`config.mk`:
```
export PLATFORM = asap7
export DESIGN_NAME = uart_tx_avalon_writer
export DESIGN_NICKNAME = d
export VERILOG_FILES = /design/src/rtl/uart_tx_avalon_writer.sv
export SDC_FILE = /design/constraint.sdc
export NUM_CORES = 1
export LEC_CHECK = 0
export BUFFER_PORTS_ARGS = -buffer_cell BUFx2_ASAP7_75t_R
export CORE_ASPECT_RATIO = 0.8
export CORE_UTILIZATION = 25
export CORNER = BC
export CTS_BUF_LIST = BUFx16f_ASAP7_75t_R
export DETAILED_ROUTE_END_ITERATION = 8
export PLACE_DENSITY_LB_ADDON = 0.2
export SYNTH_ARGS = -nofsm -noshare
export SYNTH_HDL_FRONTEND = slang
export SYNTH_SLANG_ARGS = --single-unit
```
`constraint.sdc`:
```
# times in ps, capacitances in fF
create_clock -name clock_sink_clk -period 218 [get_ports clock_sink_clk]
set_clock_uncertainty 10 [all_clocks]
set_input_delay 21.8 -clock clock_sink_clk [delete_from_list [all_inputs] [get_ports clock_sink_clk]]
set_output_delay 21.8 -clock clock_sink_clk [all_outputs]
set_load 0.5 [all_outputs]
```
`src/rtl/uart_tx_avalon_writer.sv`:
```
`default_nettype none
// ============================================================================
// Module   : uart_tx_avalon_writer
// Brief    : Avalon-MM master that drains a byte FIFO into a UART txdata
//            register, polling the status register for TRDY before each byte.
// Revision : 1.0 - initial release
// ============================================================================
module uart_tx_avalon_writer #(
    parameter int unsigned FIFO_DEPTH  = 8,
    parameter int unsigned ADDR_WIDTH  = 5,
    parameter int unsigned TXDATA_ADDR = 1,
    parameter int unsigned STATUS_ADDR = 2,
    parameter int unsigned TRDY_BIT    = 6
) (
    input  logic                          clock_sink_clk,
    input  logic                          reset_sink_reset,
    input  logic [7:0]                    tx_data,
    input  logic                          tx_valid,
    output logic                          tx_ready,
    output logic [ADDR_WIDTH-1:0]         avalon_master_address,
    output logic                          avalon_master_read,
    input  logic [15:0]                   avalon_master_readdata,
    input  logic                          avalon_master_readdatavalid,
    input  logic                          avalon_master_waitrequest,
    output logic                          avalon_master_write,
    output logic [15:0]                   avalon_master_writedata,
    output logic [$clog2(FIFO_DEPTH):0]   fifo_count,
    output logic                          busy
);

    localparam int unsigned            c_ptr_w     = $clog2(FIFO_DEPTH);
    localparam int unsigned            c_cnt_w     = c_ptr_w + 1;
    localparam logic [c_cnt_w-1:0]     c_full      = c_cnt_w'(FIFO_DEPTH);
    localparam logic [ADDR_WIDTH-1:0]  c_addr_tx   = ADDR_WIDTH'(TXDATA_ADDR);
    localparam logic [ADDR_WIDTH-1:0]  c_addr_stat = ADDR_WIDTH'(STATUS_ADDR);
    localparam logic [3:0]             c_trdy_idx  = 4'(TRDY_BIT);

    typedef enum logic [1:0] {
        ST_IDLE      = 2'd0,
        ST_POLL_RD   = 2'd1,
        ST_POLL_WAIT = 2'd2,
        ST_WRITE     = 2'd3
    } state_t;

    state_t                  state_q, state_d;
    logic [c_ptr_w-1:0]      wr_ptr_q, wr_ptr_d;
    logic [c_ptr_w-1:0]      rd_ptr_q, rd_ptr_d;
    logic [c_cnt_w-1:0]      count_q, count_d;
    logic                    read_q, read_d;
    logic                    write_q, write_d;
    logic [ADDR_WIDTH-1:0]   address_q, address_d;
    logic [15:0]             writedata_q, writedata_d;
    logic                    busy_q, busy_d;
    logic [7:0]              mem_q [FIFO_DEPTH];

    logic                    w_push;
    logic                    w_pop;
    logic                    w_trdy;
    logic                    w_unused_readdata;

    assign tx_ready                = (count_q < c_full);
    assign fifo_count              = count_q;
    assign avalon_master_read      = read_q;
    assign avalon_master_write     = write_q;
    assign avalon_master_address   = address_q;
    assign avalon_master_writedata = writedata_q;
    assign busy                    = busy_q;
    assign w_trdy                  = avalon_master_readdata[c_trdy_idx];
    // Only the TRDY bit matters; the rest of the status word is ignored.
    assign w_unused_readdata       = ^avalon_master_readdata;

    // FIFO pointer and occupancy bookkeeping; pointers wrap naturally at the power-of-2 depth.
    always_comb begin
        w_push   = tx_valid && tx_ready;
        w_pop    = (state_q == ST_WRITE) && !avalon_master_waitrequest;
        wr_ptr_d = w_push ? wr_ptr_q + c_ptr_w'(1) : wr_ptr_q;
        rd_ptr_d = w_pop  ? rd_ptr_q + c_ptr_w'(1) : rd_ptr_q;
        count_d  = count_q;
        if (w_push && !w_pop) begin
            count_d = count_q + c_cnt_w'(1);
        end else if (!w_push && w_pop) begin
            count_d = count_q - c_cnt_w'(1);
        end
    end

    // Next-state and next-output logic; bus outputs are computed one cycle ahead so they leave flops.
    always_comb begin
        state_d     = state_q;
        read_d      = 1'b0;
        write_d     = 1'b0;
        address_d   = address_q;
        writedata_d = writedata_q;
        case (state_q)
            ST_IDLE: begin
                if (count_q != '0) begin
                    state_d   = ST_POLL_RD;
                    read_d    = 1'b1;
                    address_d = c_addr_stat;
                end
            end
            ST_POLL_RD: begin
                if (avalon_master_waitrequest) begin
                    read_d = 1'b1;
                end else begin
                    state_d = ST_POLL_WAIT;
                end
            end
            ST_POLL_WAIT: begin
                if (avalon_master_readdatavalid) begin
                    if (w_trdy) begin
                        state_d     = ST_WRITE;
                        write_d     = 1'b1;
                        address_d   = c_addr_tx;
                        writedata_d = {8'h00, mem_q[rd_ptr_q]};
                    end else begin
                        state_d   = ST_POLL_RD;
                        read_d    = 1'b1;
                        address_d = c_addr_stat;
                    end
                end
            end
            ST_WRITE: begin
                if (avalon_master_waitrequest) begin
                    write_d = 1'b1;
                end else if (count_d != '0) begin
                    state_d   = ST_POLL_RD;
                    read_d    = 1'b1;
                    address_d = c_addr_stat;
                end else begin
                    state_d = ST_IDLE;
                end
            end
            default: begin
                state_d = ST_IDLE;
            end
        endcase
        busy_d = (state_d != ST_IDLE);
    end

    // Register FSM state, FIFO control and all bus outputs.
    always_ff @(posedge clock_sink_clk) begin
        if (reset_sink_reset) begin
            state_q     <= ST_IDLE;
            wr_ptr_q    <= '0;
            rd_ptr_q    <= '0;
            count_q     <= '0;
            read_q      <= 1'b0;
            write_q     <= 1'b0;
            address_q   <= '0;
            writedata_q <= '0;
            busy_q      <= 1'b0;
        end else begin
            state_q     <= state_d;
            wr_ptr_q    <= wr_ptr_d;
            rd_ptr_q    <= rd_ptr_d;
            count_q     <= count_d;
            read_q      <= read_d;
            write_q     <= write_d;
            address_q   <= address_d;
            writedata_q <= writedata_d;
            busy_q      <= busy_d;
        end
    end

    // FIFO storage; contents need no reset because occupancy gates every read.
    always_ff @(posedge clock_sink_clk) begin
        if (w_push) begin
            mem_q[wr_ptr_q] <= tx_data;
        end
    end

endmodule
`default_nettype wire

```
==> results of run 1 <==
-- state kept, by name, summed over array words and instances (netlist names) --
register                 flops
avalon_master_address        2
wr_ptr_q                     3
avalon_master_writedata      8
fifo_count                   4
mem_q                       64
rd_ptr_q                     3
avalon_master_write          1
state_q                      2
avalon_master_read           1
busy                         1
-- power by group through the flow --
| stage | logic, W | clock network, W | registers (W) |
|---|---|---|---|
| 3_3_place_gp | 0.000374 | 0 | 0.000910 |
| 4_1_cts | 0.000381 | 0.000732 | 0.000894 |
| 5_1_grt | 0.000401 | 0.000748 | 0.000899 |
| 3_5_place_dp | 0.000376 | 0 | 0.000911 |
| 6_report | 0.000380 | 0.000722 | 0.000892 |
| 2_1_floorplan | 0.000358 | 0 | 0.000895 |
-- cell families after synthesis --
family | synth area share
simple gates | 0.229
compound gates | 0.218
buf+inv | 0.111
flops | 0.423
xor+xnor | 0.0185
other cells | 0.000713
-- per-stage QoR --
| step | power, W | setup slack [ps] | instances | instance area [um2] | util |
|---|---|---|---|---|---|
| 2_1_floorplan | 0.00125 | 34.2 | 493 | 61.8 | - |
| 3_3_place_gp | 0.00128 | 23.8 | 595 | 64.4 | 0.268 |
| 3_5_place_dp | 0.00129 | 21.9 | 595 | 64.4 | 0.268 |
| 4_1_cts | 0.00201 | 27.1 | 620 | 69.2 | 0.288 |
| 5_1_grt | 0.00205 | 5.60 | 620 | 69.2 | 0.288 |
| 6_report | 0.00199 | 4.87 | 620 | 69.2 | 0.288 |
-- how the worst max path moves through the flow --
stage | start | to | slack (ps) | cells past startpoint
2_1_floorplan | fifo_count[3] | mem_q[7][6] | 34 | 6
3_3_place_gp | state_q[0] | fifo_count[3] | 24 | 5
3_5_place_dp | state_q[0] | fifo_count[3] | 22 | 5
4_1_cts | state_q[0] | fifo_count[3] | 27 | 5
5_1_grt | rd_ptr_q[0] | avalon_master_writedata[6] | 6 | 4
6_report | rd_ptr_q[0] | avalon_master_writedata[6] | 5 | 4
-- cells in the final DEF, fill, tap and decap left out, types with 4 or more instances in the layout --
master                count
AND2x2_ASAP7_75t_R       10
AND3x1_ASAP7_75t_R        7
AO21x1_ASAP7_75t_R       37
AO32x1_ASAP7_75t_R        9
AOI21x1_ASAP7_75t_R       4
BUFx16f_ASAP7_75t_R      10
BUFx2_ASAP7_75t_R        40
BUFx3_ASAP7_75t_R        10
DFFHQNx1_ASAP7_75t_R     88
INVx1_ASAP7_75t_R        58
NAND2x1_ASAP7_75t_R      68
NOR2x1_ASAP7_75t_R       35
OA211x2_ASAP7_75t_R      34
OA21x2_ASAP7_75t_R       36
OR3x1_ASAP7_75t_R        23
OR4x1_ASAP7_75t_R         5
TIELOx1_ASAP7_75t_R      11
XNOR2x2_ASAP7_75t_R       6
-- area by class of cell --
type                       count  area (um2)
tap                          102        2.97
clock buffer                  10        3.21
fill                        1065         171
multi-input combinational    290        28.6
clock inverter                 6       0.991
inverter                      60        2.65
tie                           11       0.481
sequential                    89        26.0
timing repair buffer          52        4.37
-- worst max-delay path, delay by kind of cell, from the launching register on --
kind | cells | cell delay, ps
AOI/OAI and AO/OA | 2 | 69
and+or+nand+nor | 1 | 21
DFF | 1 | 45
buffers and inverters | 1 | 25
-- metal layers --
layer	global-route usage	vias to the layer above	wire length (um)
M3	0.0882	146	540
M6	0	0	0
M2	0.122	2155	594
M1	-	1624	-
M4	0.0185	23	78
M5	0.0105	0	19
M7	0	-	0
==> flow_summary_export.csv, run 1 <==
group,metric,value,unit
run_status,run_status,"finished, final reports clean",
clock_network,clkSinkCount,89,
timing,layout_worst_path_cycle_share,0.978,
drt,detailedRoute.firstIterationViolations,73,
min_path,holdCritStartpoint,"reset_sink_reset",
logic_synthesis,async_flop_share,0,
setup_path,timing.critical_path.cells,"BUFx24, OA211x2, OR3x1, AO32x1",
logic_synthesis,avgSynthCellArea,0.127,um2
min_path,hold-path-cell-count,3,
logic_synthesis,synth.cells.most_frequent,"DFFHQNx1_ASAP7_75t_R, NAND2x1_ASAP7_75t_R, INVx1_ASAP7_75t_R",
drt,drt-pass1-iter-count,3,
timing,fmax,4.69,GHz
die,row_count,51,
setup_path,crit-reg2reg-launch,"rd_ptr_q[0]",
clock_network,clk_root_buffer_cell,"BUFx16f_ASAP7_75t_R",
clock_network,cts-buffers-inserted,9,
die,dieArea,313,um2
timing,aggregate_negative_setup_slack,0,ps
setup_path,worst_ep_required,242,ps
global_routing,maximum_number_of_pins_on_one_net_before_global_route_repair,67,
global_routing,grt_first_pass_wirelength,1900,um
min_path,min_path_type,"input pin to register",
cells_and_area,post_route_cells_drive_above_1_share,0.317,
clock_network,tritoncts_clock_tree,"done",
cells_and_area,antenna_cells,0,
die,floorplan.die.height,16.0,um
logic_synthesis,ys_types,31,
cells_and_area,fin_nets,542,
power_and_ir_drop,power.static_leakage,45.4,nW
clock_network,clock_tree.htree_level_count,3,
setup_path,worst-path-max-fanout,66,
cells_and_area,layout-area-overhead-vs-synth,12.8,%
die,initial_cell_density_of_the_core,0.256,
drt,totalWireLength,1230,um
power_and_ir_drop,sequentialPowerShare,0.448,
die,io_pins,58,
timing,worst_slew_margin_relative_to_its_limit,0.611,
setup_path,worst_setup_path_start_kind,"register",
power_and_ir_drop,power_switching_share,0.263,
setup_path,ff2ff_setup_slack,5,ps
logic_synthesis,ys.flop_type,"DFFHQNx1_ASAP7_75t_R",
logic_synthesis,cell_type_with_the_largest_total_area_after_synthesis,"DFFHQNx1_ASAP7_75t_R",
run,drv_cap,0,
logic_synthesis,synthTopCellsByArea,"DFFHQNx1_ASAP7_75t_R, NAND2x1_ASAP7_75t_R, OA211x2_ASAP7_75t_R, OA21x2_ASAP7_75t_R, AO21x1_ASAP7_75t_R",
timing,final_slew_viol_count,0,
clock_network,cts.path.max_buffers,2,
min_path,min_to,"wr_ptr_q[2]",
clock_network,cts-hold-fix-buffers,9,
timing,final.hold.worst_slack,4.35,ps
clock_network,cts_setup_buffers,0,
clock_network,clock_latency,40,ps
logic_synthesis,flip_flop_and_latch_count_after_synthesis,89,
logic_synthesis,synthesis.area,61.4,um2
logic_synthesis,ys_warn_count,1,
global_routing,globalRouteTotalUtil,0.0489,
timing,worst_margin_slew,125,ps
timing,hold_viol,0,
setup_path,r2r_end,"avalon_master_writedata[6]",
drt,via_count,3948,
logic_synthesis,ys_seq_area_frac,0.423,
place,placement.io_buffers,31,
power_and_ir_drop,irDropWorstVdd,0.00818,V
clock_network,post_cts.resized_instances,0,
setup_path,max_stage_delay,47,ps
place,dpl.hpwl,821,um
drt,route.detailed.vias_per_inst,6.37,
die,core,240,um2
setup_path,cp_data_arrival_time,237,ps
die,horizontal_extent_of_the_die,19.5,um
power_and_ir_drop,power_density,28800,nW/um2
timing,min_period,213,ps
timing,grt_setup_unrepaired,"false",
timing,setup_viol_count_final,0,
power_and_ir_drop,power.combinational.fraction,0.190,
power_and_ir_drop,switchingPower,0.000524,W
logic_synthesis,most_common_cell_in_the_netlist,"DFFHQNx1_ASAP7_75t_R",
drt,detail-route-antenna-nets,0,
global_routing,grt_pass1_vias,3546,
drt,route.detailed.wl_per_inst,1.99,um
power_and_ir_drop,power.internal,0.00147,W
setup_path,crit_path_end_kind,"register",
clock_network,worst_setup_hold_path_clk_slew,10,ps
drt,remaining_drcs,0,
setup_path,cpMaxStageDelayCell,"OA211x2_ASAP7_75t_R",
global_routing,global_route.overflow_total,0,
power_and_ir_drop,power.clock.fraction,0.362,
setup_path,worst-setup-path-type,"register to register",
logic_synthesis,synth.top_cell.area_share,0.423,
setup_path,worst_r2r_path_depth,4,
place,gp_routability_congestion,0.518,
logic_synthesis,syn-instance-count,483,
Power figures use the tool's default switching activity.
==> run 2: changes to the inputs <==
==> constraint.sdc (replaced) <==
# times in ps, capacitances in fF
create_clock -name clock_sink_clk -period 230 [get_ports clock_sink_clk]
set_clock_uncertainty 10 [all_clocks]
set_input_delay 23 -clock clock_sink_clk [delete_from_list [all_inputs] [get_ports clock_sink_clk]]
set_output_delay 23 -clock clock_sink_clk [all_outputs]
set_load 0.5 [all_outputs]
==> flow_summary_export.csv, run 2 (synthesized netlist as in run 1, its figures left out) <==
group,metric,value,unit
run_status,run_status,"finished, final reports clean",
place,dpl.hpwl,813,um
place,gp_routability_congestion,0.529,
setup_path,timing.critical_path.cells,"BUFx6f, OA211x2, OR3x1, AO32x1",
cells_and_area,finalCoreUtilization,0.285,
setup_path,cpMaxStageDelayCell,"DFFHQNx2_ASAP7_75t_R",
die,core,240,um2
power_and_ir_drop,power_density,27300,nW/um2
setup_path,worst-path-max-fanout,46,
die,horizontal_extent_of_the_die,19.5,um
cells_and_area,antenna_cells,0,
timing,grt_setup_unrepaired,"false",
timing,layout_worst_path_cycle_share,0.868,
cells_and_area,layout-area-overhead-vs-synth,11.7,%
setup_path,worst_ep_required,254,ps
setup_path,worst-setup-path-type,"register to register",
drt,detail-route-antenna-nets,0,
cells_and_area,post_route_cells_drive_above_1_share,0.315,
timing,final_slew_viol_count,0,
cells_and_area,final_cell_mix,"DFFHQNx1_ASAP7_75t_R, NAND2x1_ASAP7_75t_R, INVx1_ASAP7_75t_R",
power_and_ir_drop,power.clock.fraction,0.356,
setup_path,max_stage_delay,49,ps
drt,via_count,3924,
global_routing,globalRouteTotalUtil,0.0487,
drt,drt-pass1-iter-count,3,
timing,hold_viol,0,
global_routing,maximum_number_of_pins_on_one_net_before_global_route_repair,47,
timing,setup_viol_count_final,0,
setup_path,cp_data_arrival_time,223,ps
cells_and_area,registers.top_by_ff_count,"mem_q",
cells_and_area,post_layout_nonfiller_instances,620,
place,dpl_ws,31.9,ps
power_and_ir_drop,power.combinational.fraction,0.191,
power_and_ir_drop,power.internal,0.00139,W
drt,route.detailed.wl_per_inst,1.97,um
timing,worst_margin_slew,97.2,ps
setup_path,crit_path_end_kind,"register",
cells_and_area,fin_nets,542,
power_and_ir_drop,power_switching_share,0.258,
place,placement.io_buffers,31,
clock_network,clock_tree.htree_level_count,3,
cells_and_area,final_common_cell,"DFFHQNx1_ASAP7_75t_R",
setup_path,cpLargestDelayFamily,"compound AO/OA/AOI/OAI gates",
clock_network,worst_setup_hold_path_clk_slew,10,ps
power_and_ir_drop,irDropWorstVdd,0.00812,V
min_path,min_path_type,"input pin to register",
place,dp.cells,595,
setup_path,timing.critical_path.buf_inv,1,
timing,aggregate_negative_setup_slack,0,ps
clock_network,clk_root_buffer_cell,"BUFx16f_ASAP7_75t_R",
setup_path,worst_setup_path_start_kind,"register",
clock_network,cts_setup_buffers,0,
die,initial_cell_density_of_the_core,0.256,
drt,remaining_drcs,0,
die,row_count,51,
drt,detailedRoute.firstIterationViolations,68,
drt,route.detailed.vias_per_inst,6.33,
global_routing,grt_pass1_vias,3566,
clock_network,clkSinkCount,89,
clock_network,cts-buffers-inserted,9,
drt,totalWireLength,1220,um
clock_network,clock_latency,41,ps
clock_network,tritoncts_clock_tree,"done",
timing,finalWorstSetupSlack,30.3,ps
timing,fmax,5.01,GHz
power_and_ir_drop,power.static_leakage,44.3,nW
timing,worst_slew_margin_relative_to_its_limit,0.696,
die,dieArea,313,um2
timing,min_period,200,ps
power_and_ir_drop,switchingPower,0.000483,W
cells_and_area,largest_register_ff_count,64,
timing,final.hold.worst_slack,3.57,ps
die,floorplan.die.height,16.0,um
global_routing,global_route.overflow_total,0,
power_and_ir_drop,sequentialPowerShare,0.453,
run,drv_cap,0,
global_routing,grt_first_pass_wirelength,1870,um
clock_network,cts.path.max_buffers,2,
die,io_pins,58,
[run 2: worst paths after layout]
check                              startpoint                         end  slack [ps]  depth (start not counted)
setup / recovery                  rd_ptr_q[0]  avalon_master_writedata[3]          30                          4
hold / removal    avalon_master_readdatavalid                  state_q[1]           4                          3
setup reg to reg                  rd_ptr_q[0]  avalon_master_writedata[3]          30                          4
hold reg to reg      avalon_master_address[1]    avalon_master_address[1]          31                          1
[run 2: power groups by stage]
stage                     combinational [W]  sequential (W)  clock (W)
after global placement             0.000351        0.000864          0
after global routing               0.000376        0.000853   0.000694
after CTS                          0.000358        0.000849   0.000678
after floorplan                    0.000339        0.000849          0
after detailed placement           0.000353        0.000864          0
final                              0.000357        0.000847   0.000666
[run 2: repair_timing]
| item | CTS | global route |
|---|---|---|
| resized for setup | 0 | 0 |
| hold buffers | 9 | 0 |
| endpoints found under the hold margin | 68 | 0 |
[run 2: cell type report]
cell class	instances	area, um2
clock inverters	6	0.685
well taps	102	2.97
inverters	60	2.65
repair buffers	52	4.02
fillers	1075	172
tie cells	11	0.481
flip-flops and latches	89	26.0
clock buffers	10	3.21
multi-input cells	290	28.6
[run 2: worst min-delay path: cells and delay by family]
| family | cells | cell delay, ps |
|---|---|---|
| AOI/OAI and AO/OA | 2 | 27 |
| buffers and inverters | 1 | 13 |
[run 2: per-stage QoR]
step | total power (W) | instance area, um2
final | 0.00187 | 68.6
after detailed placement | 0.00122 | 64.0
after global routing | 0.00192 | 68.6
after global placement | 0.00121 | 64.0
after CTS | 0.00188 | 68.6
after floorplan | 0.00119 | 61.8
[run 2: layer usage]
metal / wire length (um) / share of wire / global-route usage / up-vias
M1: - / - / - / 1624
M2: 593 / 0.48 / 0.119 / 2134
M3: 533 / 0.44 / 0.0872 / 143
M4: 79 / 0.065 / 0.0229 / 23
M5: 17 / 0.014 / 0.00909 / 0
M6: 0 / 0 / 0 / 0
M7: 0 / 0 / 0 / -
